==> src/rtl/pipeline_ctrl_pkg.sv <==
// Shared definitions for the pipeline hazard/sequencing controller.
// FSM encodings and state width used by pipeline_ctrl and its debug port.
package pipeline_ctrl_pkg;

    localparam int CTRL_STATE_W = 2;

    typedef enum logic [CTRL_STATE_W-1:0] {
        CTRL_RUN      = 2'd0,
        CTRL_MEM_WAIT = 2'd1,
        CTRL_FLUSH    = 2'd2,
        CTRL_ILLEGAL  = 2'd3
    } ctrl_state_e;

endpackage

==> src/rtl/pipeline_ctrl_hazard_detect.sv <==
// Combinational load-use comparator: the ID instruction reads a register
// that the load currently in EX has not yet written back.
module pipeline_ctrl_hazard_detect #(
    parameter int REG_ADDR_W = 5
) (
    input  logic [REG_ADDR_W-1:0] id_rs,
    input  logic [REG_ADDR_W-1:0] id_rt,
    input  logic                  id_rs_read_en,
    input  logic                  id_rt_read_en,
    input  logic                  ex_mem_read_en,
    input  logic [REG_ADDR_W-1:0] ex_reg_write_addr,
    output logic                  lu
);

    logic rs_hit_s;
    logic rt_hit_s;
    logic dest_live_s;

    // $0 is hardwired to zero, so a load targeting it never creates a hazard
    assign dest_live_s = ex_mem_read_en && (ex_reg_write_addr != {REG_ADDR_W{1'b0}});
    assign rs_hit_s    = id_rs_read_en && (id_rs == ex_reg_write_addr);
    assign rt_hit_s    = id_rt_read_en && (id_rt == ex_reg_write_addr);
    assign lu          = dest_live_s && (rs_hit_s || rt_hit_s);

endmodule

==> src/rtl/pipeline_ctrl.sv <==
// Hazard and sequencing controller for the 5-stage pipeline: load-use stalls,
// redirect squashing and memory waits. Optional perf counters: PIPE_PERF_CNT_EN.
module pipeline_ctrl
    import pipeline_ctrl_pkg::*;
#(
    parameter int REG_ADDR_W     = 5,
    parameter int BRANCH_PENALTY = 2,
    parameter int MAX_MEM_WAIT   = 15
`ifdef PIPE_PERF_CNT_EN
    ,
    parameter int CNT_W          = 32
`endif
) (
    input  logic                    clk,
    input  logic                    rst,
    input  logic [REG_ADDR_W-1:0]   id_rs,
    input  logic [REG_ADDR_W-1:0]   id_rt,
    input  logic                    id_rs_read_en,
    input  logic                    id_rt_read_en,
    input  logic                    ex_mem_read_en,
    input  logic [REG_ADDR_W-1:0]   ex_reg_write_addr,
    input  logic                    ex_redirect,
    input  logic                    mem_req,
    input  logic                    mem_ready,
    output logic                    stall_if,
    output logic                    stall_id,
    output logic                    stall_ex,
    output logic                    stall_mem,
    output logic                    bubble_id,
    output logic                    bubble_ex,
    output logic                    bubble_wb,
    output logic                    mem_timeout,
    output logic [CTRL_STATE_W-1:0] ctrl_state
`ifdef PIPE_PERF_CNT_EN
    ,
    output logic [CNT_W-1:0]        perf_lu_stalls,
    output logic [CNT_W-1:0]        perf_flush_cycles,
    output logic [CNT_W-1:0]        perf_mem_wait_cycles
`endif
);

    localparam int                WAIT_W     = $clog2(MAX_MEM_WAIT + 1);
    localparam logic [1:0]        FLUSH_LOAD = 2'(BRANCH_PENALTY - 1);
    localparam logic [WAIT_W-1:0] WAIT_MAX   = WAIT_W'(MAX_MEM_WAIT);
    localparam logic [WAIT_W-1:0] WAIT_ONE   = WAIT_W'(1);

    ctrl_state_e       state_r;
    ctrl_state_e       state_nxt_s;
    ctrl_state_e       ret_state_r;
    ctrl_state_e       ret_state_nxt_s;
    logic [1:0]        flush_cnt_r;
    logic [1:0]        flush_cnt_nxt_s;
    logic [WAIT_W-1:0] wait_cnt_r;
    logic [WAIT_W-1:0] wait_cnt_nxt_s;
    logic              mem_timeout_r;
    logic              lu_s;
    logic              mem_stall_s;
    logic              lu_stall_s;
    logic              sq_id_s;
    logic              sq_ex_s;

    pipeline_ctrl_hazard_detect #(
        .REG_ADDR_W (REG_ADDR_W)
    ) u_hazard_detect (
        .id_rs             (id_rs),
        .id_rt             (id_rt),
        .id_rs_read_en     (id_rs_read_en),
        .id_rt_read_en     (id_rt_read_en),
        .ex_mem_read_en    (ex_mem_read_en),
        .ex_reg_write_addr (ex_reg_write_addr),
        .lu                (lu_s)
    );

    // Next-state and per-cycle event decode; memory wait outranks redirect outranks load-use
    always_comb begin
        state_nxt_s     = state_r;
        ret_state_nxt_s = ret_state_r;
        flush_cnt_nxt_s = flush_cnt_r;
        wait_cnt_nxt_s  = wait_cnt_r;
        mem_stall_s     = 1'b0;
        lu_stall_s      = 1'b0;
        sq_id_s         = 1'b0;
        sq_ex_s         = 1'b0;
        case (state_r)
            CTRL_RUN, CTRL_FLUSH: begin
                if (mem_req && !mem_ready) begin
                    mem_stall_s     = 1'b1;
                    wait_cnt_nxt_s  = WAIT_ONE;
                    ret_state_nxt_s = state_r;
                    state_nxt_s     = CTRL_MEM_WAIT;
                end else if (ex_redirect) begin
                    sq_id_s         = 1'b1;
                    sq_ex_s         = 1'b1;
                    flush_cnt_nxt_s = FLUSH_LOAD;
                    if (FLUSH_LOAD != 2'd0) begin
                        state_nxt_s = CTRL_FLUSH;
                    end else begin
                        state_nxt_s = CTRL_RUN;
                    end
                end else if (state_r == CTRL_FLUSH) begin
                    // Squashed ID instruction cannot cause a load-use stall
                    sq_id_s = 1'b1;
                    if (flush_cnt_r <= 2'd1) begin
                        flush_cnt_nxt_s = 2'd0;
                        state_nxt_s     = CTRL_RUN;
                    end else begin
                        flush_cnt_nxt_s = flush_cnt_r - 2'd1;
                        state_nxt_s     = CTRL_FLUSH;
                    end
                end else if (lu_s) begin
                    lu_stall_s = 1'b1;
                end else begin
                    state_nxt_s = CTRL_RUN;
                end
            end
            CTRL_MEM_WAIT: begin
                mem_stall_s = 1'b1;
                if (mem_ready) begin
                    wait_cnt_nxt_s = {WAIT_W{1'b0}};
                    state_nxt_s    = ret_state_r;
                end else if (wait_cnt_r != WAIT_MAX) begin
                    wait_cnt_nxt_s = wait_cnt_r + WAIT_ONE;
                end else begin
                    wait_cnt_nxt_s = wait_cnt_r;
                end
            end
            default: begin
                state_nxt_s     = CTRL_RUN;
                ret_state_nxt_s = CTRL_RUN;
                flush_cnt_nxt_s = 2'd0;
                wait_cnt_nxt_s  = {WAIT_W{1'b0}};
            end
        endcase
    end

    // State, counters and the sticky timeout flag
    always_ff @(posedge clk or negedge rst) begin
        if (!rst) begin
            state_r       <= CTRL_RUN;
            ret_state_r   <= CTRL_RUN;
            flush_cnt_r   <= 2'd0;
            wait_cnt_r    <= {WAIT_W{1'b0}};
            mem_timeout_r <= 1'b0;
        end else begin
            state_r       <= state_nxt_s;
            ret_state_r   <= ret_state_nxt_s;
            flush_cnt_r   <= flush_cnt_nxt_s;
            wait_cnt_r    <= wait_cnt_nxt_s;
            mem_timeout_r <= mem_timeout_r || (wait_cnt_nxt_s == WAIT_MAX);
        end
    end

    // Reset holds the stage registers loading NOPs so the pipe comes up flushed
    assign stall_if    = rst && (mem_stall_s || lu_stall_s);
    assign stall_id    = rst && (mem_stall_s || lu_stall_s);
    assign stall_ex    = rst && mem_stall_s;
    assign stall_mem   = rst && mem_stall_s;
    assign bubble_id   = !rst || sq_id_s;
    assign bubble_ex   = !rst || sq_ex_s || lu_stall_s;
    assign bubble_wb   = !rst || mem_stall_s;
    assign mem_timeout = mem_timeout_r;
    assign ctrl_state  = state_r;

`ifdef PIPE_PERF_CNT_EN
    logic [CNT_W-1:0] perf_lu_r;
    logic [CNT_W-1:0] perf_flush_r;
    logic [CNT_W-1:0] perf_mem_r;

    // Free-running event counters, wrapping naturally at 2^CNT_W
    always_ff @(posedge clk or negedge rst) begin
        if (!rst) begin
            perf_lu_r    <= {CNT_W{1'b0}};
            perf_flush_r <= {CNT_W{1'b0}};
            perf_mem_r   <= {CNT_W{1'b0}};
        end else begin
            perf_lu_r    <= perf_lu_r + CNT_W'(lu_stall_s);
            perf_flush_r <= perf_flush_r + CNT_W'(state_r == CTRL_FLUSH);
            perf_mem_r   <= perf_mem_r + CNT_W'(mem_stall_s);
        end
    end

    assign perf_lu_stalls       = perf_lu_r;
    assign perf_flush_cycles    = perf_flush_r;
    assign perf_mem_wait_cycles = perf_mem_r;
`endif

endmodule

==> config.mk <==
export PLATFORM = ihp-sg13g2
export DESIGN_NAME = pipeline_ctrl
export DESIGN_NICKNAME = d
export VERILOG_FILES = /design/src/rtl/pipeline_ctrl_pkg.sv /design/src/rtl/pipeline_ctrl_hazard_detect.sv /design/src/rtl/pipeline_ctrl.sv
export SDC_FILE = /design/constraint.sdc
export NUM_CORES = 1
export LEC_CHECK = 0
export BUFFER_PORTS_ARGS = -buffer_cell sg13g2_buf_4
export CAP_MARGIN = 20
export CORE_AREA = 18 18 81 84
export CTS_CLUSTER_DIAMETER = 200
export DETAILED_ROUTE_END_ITERATION = 10
export DIE_AREA = 0 0 99 102
export GPL_TIMING_DRIVEN = 1
export REMOVE_ABC_BUFFERS = 1
export SLEW_MARGIN = 10
export SYNTH_ARGS = -nofsm -noshare
export SYNTH_HDL_FRONTEND = slang
export SYNTH_HIERARCHICAL = 1
export SYNTH_SLANG_ARGS = --single-unit
==> constraint.sdc <==
create_clock -name clk -period 2.09 [get_ports clk]
set_input_delay 0.5225 -clock clk [delete_from_list [all_inputs] [get_ports clk]]
set_output_delay 0.5225 -clock clk [all_outputs]
set_load 0.03 [all_outputs]
Yosys cells after proc, flatten, opt, wreduce, memory -nomap -nowiden
Index checks and enable logic that the tools add are counted.

word-level totals
  register bits = 11
  bits of input ports = 23
  output and inout bits = 10

cells by class
  add/subtract/negate cells = 2
  order comparisons = 1
  equality and inequality tests = 11
  mux-type cells = 32
  bitwise gates (word level) = 1
  reduce and logical (&&, ||, !) cells = 22

operators with widths
  cell                   number
  $mux W2                11
  $mux W1                13
  $mux W4                3
  $pmux W2 S2            3
  $eq A5 B5 Y1           2
  $pmux W4 S2            1
  $logic_and A1 B1 Y1    7
  $logic_or A1 B1 Y1     7
  $ne A2 B2 Y1 const B   3
  $ne A5 B5 Y1 const B   1
  $reduce_bool A5 Y1     1
  $add A4 B1 Y4 const B  1
  $eq A4 B4 Y1 const B   1
  $ne A4 B4 Y1 const B   1
  $reduce_and A2 Y1      2
  $ne A3 B3 Y1 const B   1
  $reduce_and A3 Y1      1
  $eq A2 B1 Y1 const B   1
  $eq A2 B2 Y1 const B   1
  $le A2 B1 Y1 const B   1
  $logic_not A1 Y1       2
  $logic_not A2 Y1       1
  $pmux W1 S2            1
  $reduce_or A2 Y1       1
  2 further kinds        2

Longest topological paths before layout
Gate-level depths: netlist of run 1.

  depth after elaboration = 11
  mapped depth = 8

Modules after synthesis
Netlist of run 1, hierarchy kept.

by module, submodules not included
  module                       instances  cells each  area each (µm²)  sequential area each (µm²)
  pipeline_ctrl                1          72          1052.3           489.9
  pipeline_ctrl_hazard_detect  1          17          239.5            0.0

Worst setup path after synthesis of run 1
No wires, ideal clock.

  path kind = input port to output port
  start point = input port ex_reg_write_addr[3]
  end point = output port stall_if
  arrival time = 1.496 ns
  required time = 1.567 ns
  setup slack = 0.072 ns
  stages = 8
  buffers on the path = 1
  path through = xor2_1 -> nor4_2 -> nand3_1 -> a21oi_1 -> a21oi_1 -> o21ai_1 -> and2_1 -> buf_1

between the ends
  longest elaborated chain between the ends = 11

RTL lines
  item                                    line                                                                  text
  start: declaration                      pipeline_ctrl.sv:21                                                   input logic [REG_ADDR_W-1:0] ex_reg_write_addr,
  $eq A5 B5 Y1 (on tied branches)         pipeline_ctrl_hazard_detect.sv:21, pipeline_ctrl_hazard_detect.sv:22
  $logic_and A1 B1 Y1 (on tied branches)  pipeline_ctrl_hazard_detect.sv:21, pipeline_ctrl_hazard_detect.sv:22
  $logic_or A1 B1 Y1                      pipeline_ctrl_hazard_detect.sv:23                                     assign lu = dest_live_s && (rs_hit_s || rt_hit_s);
  $logic_and A1 B1 Y1 *                   pipeline_ctrl_hazard_detect.sv:23
  named net lu_s                          pipeline_ctrl.sv:56                                                   logic lu_s;
  $mux W1 *                               pipeline_ctrl.sv:110                                                  end else if (lu_s) begin
  $mux W1 *                               pipeline_ctrl.sv:100                                                  end else if (state_r == CTRL_FLUSH) begin
  $mux W1 *                               pipeline_ctrl.sv:91                                                   end else if (ex_redirect) begin
  $mux W1 *                               pipeline_ctrl.sv:86                                                   if (mem_req && !mem_ready) begin
  $mux W1 *                               pipeline_ctrl.sv:84                                                   case (state_r)
  $logic_or A1 B1 Y1 *                    --
  $logic_and A1 B1 Y1 *                   --
  end: declaration                        pipeline_ctrl.sv:25                                                   output logic stall_if,

The timed path passes the listed nets; every way through them passes the cells marked *.

Worst setup path in the final report of run 1
  start point = input port ex_reg_write_addr[2]
  end point = output port stall_id

between the ends
  longest elaborated chain between the ends = 11

RTL lines
  item                                    line                                                                  text
  $eq A5 B5 Y1 (on tied branches)         pipeline_ctrl_hazard_detect.sv:21, pipeline_ctrl_hazard_detect.sv:22
  $logic_and A1 B1 Y1 (on tied branches)  pipeline_ctrl_hazard_detect.sv:21, pipeline_ctrl_hazard_detect.sv:22
  $logic_or A1 B1 Y1                      pipeline_ctrl_hazard_detect.sv:23
  $logic_and A1 B1 Y1 *                   pipeline_ctrl_hazard_detect.sv:23
  named net lu_s                          pipeline_ctrl.sv:56
  $mux W1 *                               pipeline_ctrl.sv:110
  $mux W1 *                               pipeline_ctrl.sv:100
  $mux W1 *                               pipeline_ctrl.sv:91
  $mux W1 *                               pipeline_ctrl.sv:86
  $mux W1 *                               pipeline_ctrl.sv:84
  $logic_or A1 B1 Y1 *                    pipeline_ctrl.sv:155                                                  assign stall_id = rst && (mem_stall_s || lu_stall_s);
  $logic_and A1 B1 Y1 *                   pipeline_ctrl.sv:155
  end: declaration                        pipeline_ctrl.sv:26                                                   output logic stall_id,

Marked as above.

==> flow_metrics.tcl, run 1 <==
set metrics [dict create \
    place.gp.congestion 0.509 \
    final-max-slew-violation-count 0 \
    well_tap_count 0 \
    worstMarginPinSlew_ps 183 \
    p_sw_share_pct 24.1 \
    grt_overflow_total 0 \
    finalHoldViolations 0 \
    htreeDepth 1 \
    route.detailed.drc 0 \
    cts_hold_buf 0 \
    cap_violations 0 \
    clock_skew_ps 6.30 \
    cp.required_ps 1570 \
    clk_latency_ps 160 \
    dpl.hpwl_um 2510 \
    crit_slowest_cell "nor4_2" \
    yosys_warnings 4 \
    synth_cell_types 27 \
    finalSetupTns_ps 0 \
    io_pins 33 \
    cts_buffers 3 \
    core_um2 4010 \
    final_nets 149 \
    hold_class "flip-flop to flip-flop" \
    status "finished, final reports clean" \
    drive_gt1_share_pct 33.9 \
    antenna_cells 0 \
    slowest_delay_ps 150 \
    initial_utilization_pct 32.2 \
    cts.sinks 10 \
    grt_max_degree 9 \
    cts_root_buffer "buf_2" \
    routedWlPerCell_um 23.4 \
    critPathKind "primary input to output pin" \
    route.vias.total 714 \
    yosysSeqAreaShare_pct 37.9 \
    arrival_ps 1480 \
    worstSetupEndpointType "output pin" \
    synth_seq_cells 10 \
    cts_buffer_depth 2 \
    rsz0062_at_grt "no" \
    combPwrFrac_pct 27.0 \
    place_area_um2 1750 \
    cts_tree "built" \
    syn_to_final_growth_pct 38.3 \
    pwr-share-clk_pct 13.5 \
    p_per_area_nw_per_um2 279 \
    drv_fanout 0 \
    firstDrtPassIters 3 \
    syn_area_um2 1290 \
    fp.dieW_um 99 \
    design_area_um2 1790 \
    drtIter0Drc 33 \
    clkTransAtPathRegs_ps 60 \
    period_share_pct 95.8 \
    switching_power_mw 0.120 \
    grt_pass1_vias 807 \
    relSlewSlack_pct 92.7 \
    intPower_mw 0.378 \
    setup_viol 0 \
    grt.total_usage_pct 4.24 \
    grt_pass1_wl_um 4820 \
    die-area_um2 10100 \
    crit_fanout 3 \
    post-route-util_pct 44.6 \
    synthCells 89 \
    rows 17 \
    path_cells "buf_4, xor2_1, nor4_2, nand3_1, a21oi_2, a21oi_1, o21ai_1, and2_1, buf_4" \
    cp_num_buf_inv 2 \
    period_needed_ps 2000 \
    viasPerCell 5.76 \
    fmax_mhz 500 \
    ir_drop_mv 2.68 \
    antenna_found_initial 0 \
    wl_um 2910 \
    antenna_left 0 \
    syn_avg_cell_area_um2 14.5 \
    die-height_um 102 \
    critPathLaunchType "primary input" \
    place.port_buffers 32 \
    finalPower_mw 0.498 \
    crit_family "simple AND/OR/NAND/NOR gates" \
    seqPwrFrac_pct 59.5 \
    p_leak_nw 148 \
    crit_top_cell "buf_4" \
]
==> routing by layer <==
metal	vias to the layer above	global-route usage, %	routed length [µm]
Metal1	387	-	-
Metal2	327	10.8	1690
Metal3	0	6.58	1210
Metal4	0	0	0
Metal5	-	0	0
==> flip-flops by register name, indices dropped and copies added (netlist names) <==
register,flops
mem_timeout,1
flush_cnt_r,2
ctrl_state,2
ret_state_r,1
wait_cnt_r,4
==> area by class of cell <==
cell class / count / area [µm²]
fill: 260 / 2220
multi-input combinational: 71 / 757
sequential: 10 / 490
timing repair buffer: 35 / 486
clock buffer: 3 / 27.2
inverter: 5 / 27.2
==> cells by family (layout without fill, tap and decap cells) <==
| family | after synthesis | in the layout | share of synthesized area, % |
|---|---|---|---|
| flops | 10 | 10 | 37.9 |
| compound gates | 26 | 26 | 19.5 |
| buf+inv | 8 | 43 | 3.93 |
| simple gates | 35 | 35 | 27.4 |
| xor+xnor | 10 | 10 | 11.2 |
==> path summary, 6_finish.rpt <==
path | startpoint | to | slack, ps | cells after the start
max in group asynchronous | rst | ctrl_state[1]$_DFFE_PN0P_ | 1310 | 2
min | flush_cnt_r[1]$_DFFE_PN0P_ | flush_cnt_r[1]$_DFFE_PN0P_ | 290 | 2
max reg2reg | ctrl_state[1]$_DFFE_PN0P_ | mem_timeout$_DFF_PN0_ | 910 | 6
max | ex_reg_write_addr[2] | stall_id | 90 | 9
min reg2reg | flush_cnt_r[1]$_DFFE_PN0P_ | flush_cnt_r[1]$_DFFE_PN0P_ | 290 | 2
min in group asynchronous | rst | mem_timeout$_DFF_PN0_ | 540 | 1
==> worst reg2reg max path, delay by kind of cell (launching register included) <==
family / cells / stage delay [ps]
compound gates: 3 / 400
buf+inv: 1 / 130
flops: 1 / 220
simple gates: 2 / 320
==> cells in the mapped netlist <==
| cell | count | area (µm²) |
|---|---|---|
| o21ai_1 | 12 | 109 |
| nand2_1 | 11 | 79.8 |
| dfrbpq_1 | 10 | 490 |
| a21oi_1 | 9 | 81.6 |
| xor2_1 | 8 | 116 |
| inv_1 | 5 | 27.2 |
| and2_1 | 3 | 27.2 |
| nand3_1 | 3 | 27.2 |
| a21o_1 | 2 | 25.4 |
| a22oi_1 | 2 | 21.7 |
| and3_1 | 2 | 25.4 |
| buf_1 | 2 | 14.5 |
| nor2_1 | 2 | 14.5 |
| nor2b_1 | 2 | 18.1 |
| nor2b_2 | 2 | 25.4 |
| nor4_2 | 2 | 43.5 |
| xnor2_1 | 2 | 29.0 |
| a221oi_1 | 1 | 14.5 |
| and2_2 | 1 | 10.9 |
| and4_1 | 1 | 14.5 |
| buf_2 | 1 | 9.07 |
| nand2b_1 | 1 | 9.07 |
| nand3b_1 | 1 | 12.7 |
| nand4_1 | 1 | 10.9 |
| nor3_1 | 1 | 9.07 |
| or2_2 | 1 | 10.9 |
| or4_1 | 1 | 14.5 |
==> what timing repair did <==
action	CTS	global route
resized for setup	0	1
setup endpoints to repair	0	2
endpoints found under the hold margin	0	0
setup buffers	0	0
==> cell usage in the layout (no fill, tap or decap) <==
master / netlist / layout
a21o_1: 2 / 2
a21oi_1: 9 / 8
a21oi_2: 0 / 1
a221oi_1: 1 / 1
a22oi_1: 2 / 2
and2_1: 3 / 3
and2_2: 1 / 1
and3_1: 2 / 2
and4_1: 1 / 1
buf_1: 2 / 3
buf_2: 1 / 3
buf_4: 0 / 32
dfrbpq_1: 10 / 10
inv_1: 5 / 5
nand2_1: 11 / 11
nand2b_1: 1 / 1
nand3_1: 3 / 3
nand3b_1: 1 / 1
nand4_1: 1 / 1
nor2_1: 2 / 2
nor2b_1: 2 / 2
nor2b_2: 2 / 2
nor3_1: 1 / 1
nor4_2: 2 / 2
o21ai_1: 12 / 12
or2_2: 1 / 1
or4_1: 1 / 1
xnor2_1: 2 / 2
xor2_1: 8 / 8
==> power groups by stage <==
| stage | clock (mW) | sequential (mW) | combinational (mW) |
|---|---|---|---|
| floorplan | 0 | 0.303 | 0.0659 |
| CTS | 0.0697 | 0.296 | 0.135 |
| global route | 0.0767 | 0.298 | 0.147 |
| global placement | 0 | 0.300 | 0.133 |
| detailed placement | 0 | 0.301 | 0.134 |
| finish | 0.0672 | 0.297 | 0.134 |
==> metrics by stage <==
stage,worst slack [ps],hold slack [ps],cells
after floorplan,175,256,86
after global placement,74.7,266,121
after detailed placement,49.7,271,121
after CTS,46.2,287,124
after global routing,2.54,320,124
final,88.8,286,124
(Power assumes the default switching activity.)
==> run 2, diff against run 1 <==
CTS_BUF_LIST = sg13g2_buf_2   (was default)
SETUP_SLACK_MARGIN = 0.4   (was default)
clock period = 1.8 ns   (was 2.09 ns; I/O delays follow)
==> flow_metrics.tcl, run 2 (synthesized netlist as in run 1, its figures left out) <==
set metrics [dict create \
    largest_reg_flops 4 \
    firstDrtPassIters 4 \
    relSlewSlack_pct 93.1 \
    rsz0062_at_grt "yes" \
    grt_pass1_wl_um 5180 \
    fp.dieW_um 99 \
    critPathLaunchType "primary input" \
    cap_violations 0 \
    finalSetupTns_ps -146 \
    cp_num_buf_inv 2 \
    regMostFlops "wait_cnt_r" \
    wl_um 3260 \
    violations "setup timing" \
    final_common_cell "buf_4" \
    status "complete, but fails checks" \
    route.detailed.drc 0 \
    path_cells "buf_4, xor2_1, nor4_2, nand3_1, a21oi_2, a21oi_2, o21ai_1, and2_2, buf_8" \
    crit_fanout 3 \
    viasPerCell 5.80 \
    core_um2 4010 \
    drtIter0Drc 52 \
    clock_skew_ps 4.52 \
    drv_fanout 0 \
    critPathKind "primary input to output pin" \
    grt.total_usage_pct 4.66 \
    final-max-slew-violation-count 0 \
    crit_slowest_cell "nor4_2" \
    worstMarginPinSlew_ps 174 \
    final_nets 158 \
    fillers 240 \
    cts_buffer_depth 2 \
    drive_gt1_share_pct 39.1 \
    slowest_delay_ps 140 \
    worstSetupEndpointType "output pin" \
    place.gp.congestion 0.508 \
    die-area_um2 10100 \
    crit_top_cell "a21oi_2" \
    die-height_um 102 \
    cts_buffers 3 \
    clkTransAtPathRegs_ps 60 \
    clk_latency_ps 160 \
    period_needed_ps 1850 \
    worst_slack_ps -53.6 \
    cts_tree "built" \
    routedWlPerCell_um 24.5 \
    place.port_buffers 32 \
    p_per_area_nw_per_um2 304 \
    cts_hold_buf 0 \
    p_leak_nw 141 \
    syn_to_final_growth_pct 56.6 \
    cp.required_ps 1350 \
    route.vias.total 772 \
    initial_utilization_pct 32.2 \
    arrival_ps 1400 \
    hold_class "flip-flop to flip-flop" \
    rows 17 \
    grt_overflow_total 0 \
    grt_pass1_vias 828 \
    fmax_mhz 539 \
    dpl.hpwl_um 2520 \
    antenna_found_initial 0 \
    antenna_left 0 \
    cts.sinks 10 \
    place_inst 124 \
    crit_family "simple AND/OR/NAND/NOR gates" \
    final_cells 133 \
    setup_viol 3 \
    period_share_pct 103 \
    ir_drop_mv 3.13 \
    finalHoldViolations 0 \
    cts_root_buffer "buf_2" \
    well_tap_count 0 \
    htreeDepth 1 \
    grt_max_degree 9 \
    io_pins 33 \
    antenna_cells 0 \
    layout_common_cells "24 x buf_4, 12 x o21ai_1, 10 x nand2_1" \
]
-- run 2: changes by cell type in the layout (fill, tap and decap cells not counted), sizes merged --
cell,change
buf,+9
-- run 2: through the flow --
step           util (%)  total power [mW]  hold slack, ps  cell area, µm²  setup WS (ps)
3_3_place_gp       44.3             0.504             269            1780          -41.1
4_1_cts            49.5             0.609             293            1980          -17.1
3_5_place_dp       44.3             0.507             274            1780          -74.3
6_report           50.5             0.615             294            2020          -53.6
2_1_floorplan         -             0.429             256            1270           29.9
5_1_grt            50.5             0.640             314            2020           -137
-- run 2: layer usage --
| layer | track usage (%) | wire length, µm |
|---|---|---|
| Metal3 | 6.61 | 1220 |
| Metal5 | 0 | 0 |
| Metal4 | 0.141 | 50 |
| Metal2 | 12.5 | 1980 |
-- run 2: where the power goes --
part / internal (mW) / switching (mW) / total (mW)
sequential: 0.329 / 0.0173 / 0.347
combinational: 0.102 / 0.0860 / 0.188
clock: 0.0332 / 0.0476 / 0.0810
total: 0.464 / 0.151 / 0.615
-- run 2: final timing paths --
path / startpoint / slack [ps] / cells past startpoint / end
worst max-delay path: ex_reg_write_addr[2] / -50 / 9 / stall_id
worst min-delay path: mem_timeout$_DFF_PN0_ / 290 / 1 / mem_timeout$_DFF_PN0_
worst max register to register: ctrl_state[0]$_DFFE_PN0P_ / 540 / 6 / mem_timeout$_DFF_PN0_
worst min register to register: mem_timeout$_DFF_PN0_ / 290 / 1 / mem_timeout$_DFF_PN0_
max in group asynchronous: rst / 1010 / 3 / wait_cnt_r[1]$_DFF_PN0_
min in group asynchronous: rst / 490 / 1 / flush_cnt_r[1]$_DFFE_PN0P_
-- run 2: worst reg2reg max path, delay by kind of cell (launching register included) --
family	cells	stage delay, ps
flops	1	240
simple gates	2	320
compound gates	3	440
buf+inv	1	160
-- run 2: repair_timing --
item	CTS	global route
pin swaps	12	3
setup endpoints to repair	7	8
setup buffers	6	0
resized for setup	16	5
-- run 2: area by class of cell --
class	instances	area, µm²	area share, %
Multi-Input combinational cell	71	782	38.7
Sequential cell	10	492	24.3
Timing Repair Buffer	44	695	34.3
Inverter	5	27.2	1.35
Clock buffer	3	27.2	1.35
==> run 3, diff against run 2 <==
CORE_AREA = 25 25 88 91   (was 18 18 81 84)
DIE_AREA = 0 0 113 116   (was 0 0 99 102)
==> flow_metrics.tcl, run 3 (synthesized netlist as in run 1, its figures left out) <==
set metrics [dict create \
    final_cells 140 \
    clkTransAtPathRegs_ps 60 \
    grt.total_usage_pct 3.62 \
    design_area_um2 2080 \
    route.vias.total 742 \
    worstSetupEndpointType "output pin" \
    htreeDepth 1 \
    worstMarginPinSlew_ps 161 \
    arrival_ps 1370 \
    routedWlPerCell_um 23.4 \
    cts_root_buffer "buf_2" \
    final_common_cell "buf_4" \
    setup_viol 3 \
    crit_fanout 3 \
    drv_fanout 0 \
    die-area_um2 13100 \
    drive_gt1_share_pct 36.4 \
    rsz0062_at_grt "yes" \
    die-height_um 116 \
    dpl.hpwl_um 2660 \
    dp_slack_ps -46.5 \
    finalHoldViolations 0 \
    route.detailed.drc 0 \
    syn_to_final_growth_pct 60.8 \
    grt_pass1_wl_um 5180 \
    largest_reg_flops 4 \
    status "complete, but fails checks" \
    clock_skew_ps 4.74 \
    final-max-slew-violation-count 0 \
    critPathLaunchType "primary input" \
    regMostFlops "wait_cnt_r" \
    ir_drop_mv 3.45 \
    place_inst 124 \
    period_needed_ps 1820 \
    cts_buffers 3 \
    antenna_cells 0 \
    rows 17 \
    p_leak_nw 139 \
    finalPower_mw 0.604 \
    slowest_delay_ps 160 \
    relSlewSlack_pct 93.6 \
    grt_max_degree 8 \
    final_nets 165 \
    antenna_found_initial 0 \
    cts.sinks 10 \
    fmax_mhz 551 \
    layout_common_cells "23 x buf_4, 15 x buf_1, 12 x o21ai_1" \
    place_area_um2 1780 \
    finalSetupTns_ps -39.8 \
    hold_ws_ps 291 \
    period_share_pct 101 \
    worst_slack_ps -15.9 \
    firstDrtPassIters 4 \
    cp.required_ps 1350 \
    p_per_area_nw_per_um2 291 \
    clk_latency_ps 160 \
    fp.dieW_um 113 \
    crit_slowest_cell "nor4_2" \
    hold_class "flip-flop to flip-flop" \
    cts_hold_buf 0 \
    drtIter0Drc 34 \
    core_um2 4010 \
    cts_buffer_depth 2 \
    place.port_buffers 32 \
    well_tap_count 0 \
    post-route-util_pct 51.8 \
    critPathKind "primary input to output pin" \
    cap_violations 0 \
    viasPerCell 5.30 \
    grt_overflow_total 0 \
    antenna_left 0 \
    grt_pass1_vias 841 \
    violations "setup timing" \
    initial_utilization_pct 32.2 \
    io_pins 33 \
    cts_tree "built" \
    wl_um 3270 \
    place.gp.congestion 0.503 \
    path_cells "buf_16, xor2_1, nor4_2, nand3_1, a21oi_2, a21oi_1, o21ai_1, and2_1, buf_4" \
]
## run 3: cell types whose count changed in the layout (fill, tap and decap cells not counted), sizes merged
cell	before	now
buf	47	54
## run 3: timing repair
action / 4_1_cts / 5_1_grt
gates resized for setup: 12 / 9
endpoints found under the hold margin: 0 / 0
endpoints found under the setup margin: 7 / 8
pin swaps: 8 / 3
cloned: 0 / 0
setup buffers: 13 / 0
## run 3: metal layers
layer	vias up	track usage (%)	routed length (µm)
Metal2	319	9.49	2020
Metal3	2	5.38	1240
Metal4	0	0	10
Metal1	421	-	-
Metal5	-	0	0
## run 3: layout make-up
class | count | area, µm²
repair buffers | 51 | 757
flip-flops and latches | 10 | 492
clock buffers | 3 | 27.2
fillers | 233 | 1930
inverters | 5 | 27.2
multi-input cells | 71 | 775
## run 3: path summary, 6_finish.rpt
path,startpoint,endpoint,slack (ps),depth (start not counted)
max in group asynchronous,rst,wait_cnt_r[2]$_DFF_PN0_,1140,2
worst max register to register,ctrl_state[0]$_DFFE_PN0P_,mem_timeout$_DFF_PN0_,600,5
min in group asynchronous,rst,flush_cnt_r[0]$_DFFE_PN0P_,500,1
worst min-delay path,flush_cnt_r[1]$_DFFE_PN0P_,flush_cnt_r[1]$_DFFE_PN0P_,290,2
worst max-delay path,ex_reg_write_addr[4],stall_if,-20,9
worst min register to register,flush_cnt_r[1]$_DFFE_PN0P_,flush_cnt_r[1]$_DFFE_PN0P_,290,2
## run 3: power breakdown
group | internal [mW] | switching (mW)
clock | 0.0331 | 0.0412
sequential | 0.330 | 0.0161
combinational | 0.100 | 0.0834
total | 0.463 | 0.141
## run 3: critical path, delay by kind of cell
kind	cells	cell delay (ps)
AND/OR/NAND/NOR	3	390
AO/OA/AOI/OAI	3	250
buffers and inverters	2	180
XOR/XNOR	1	110
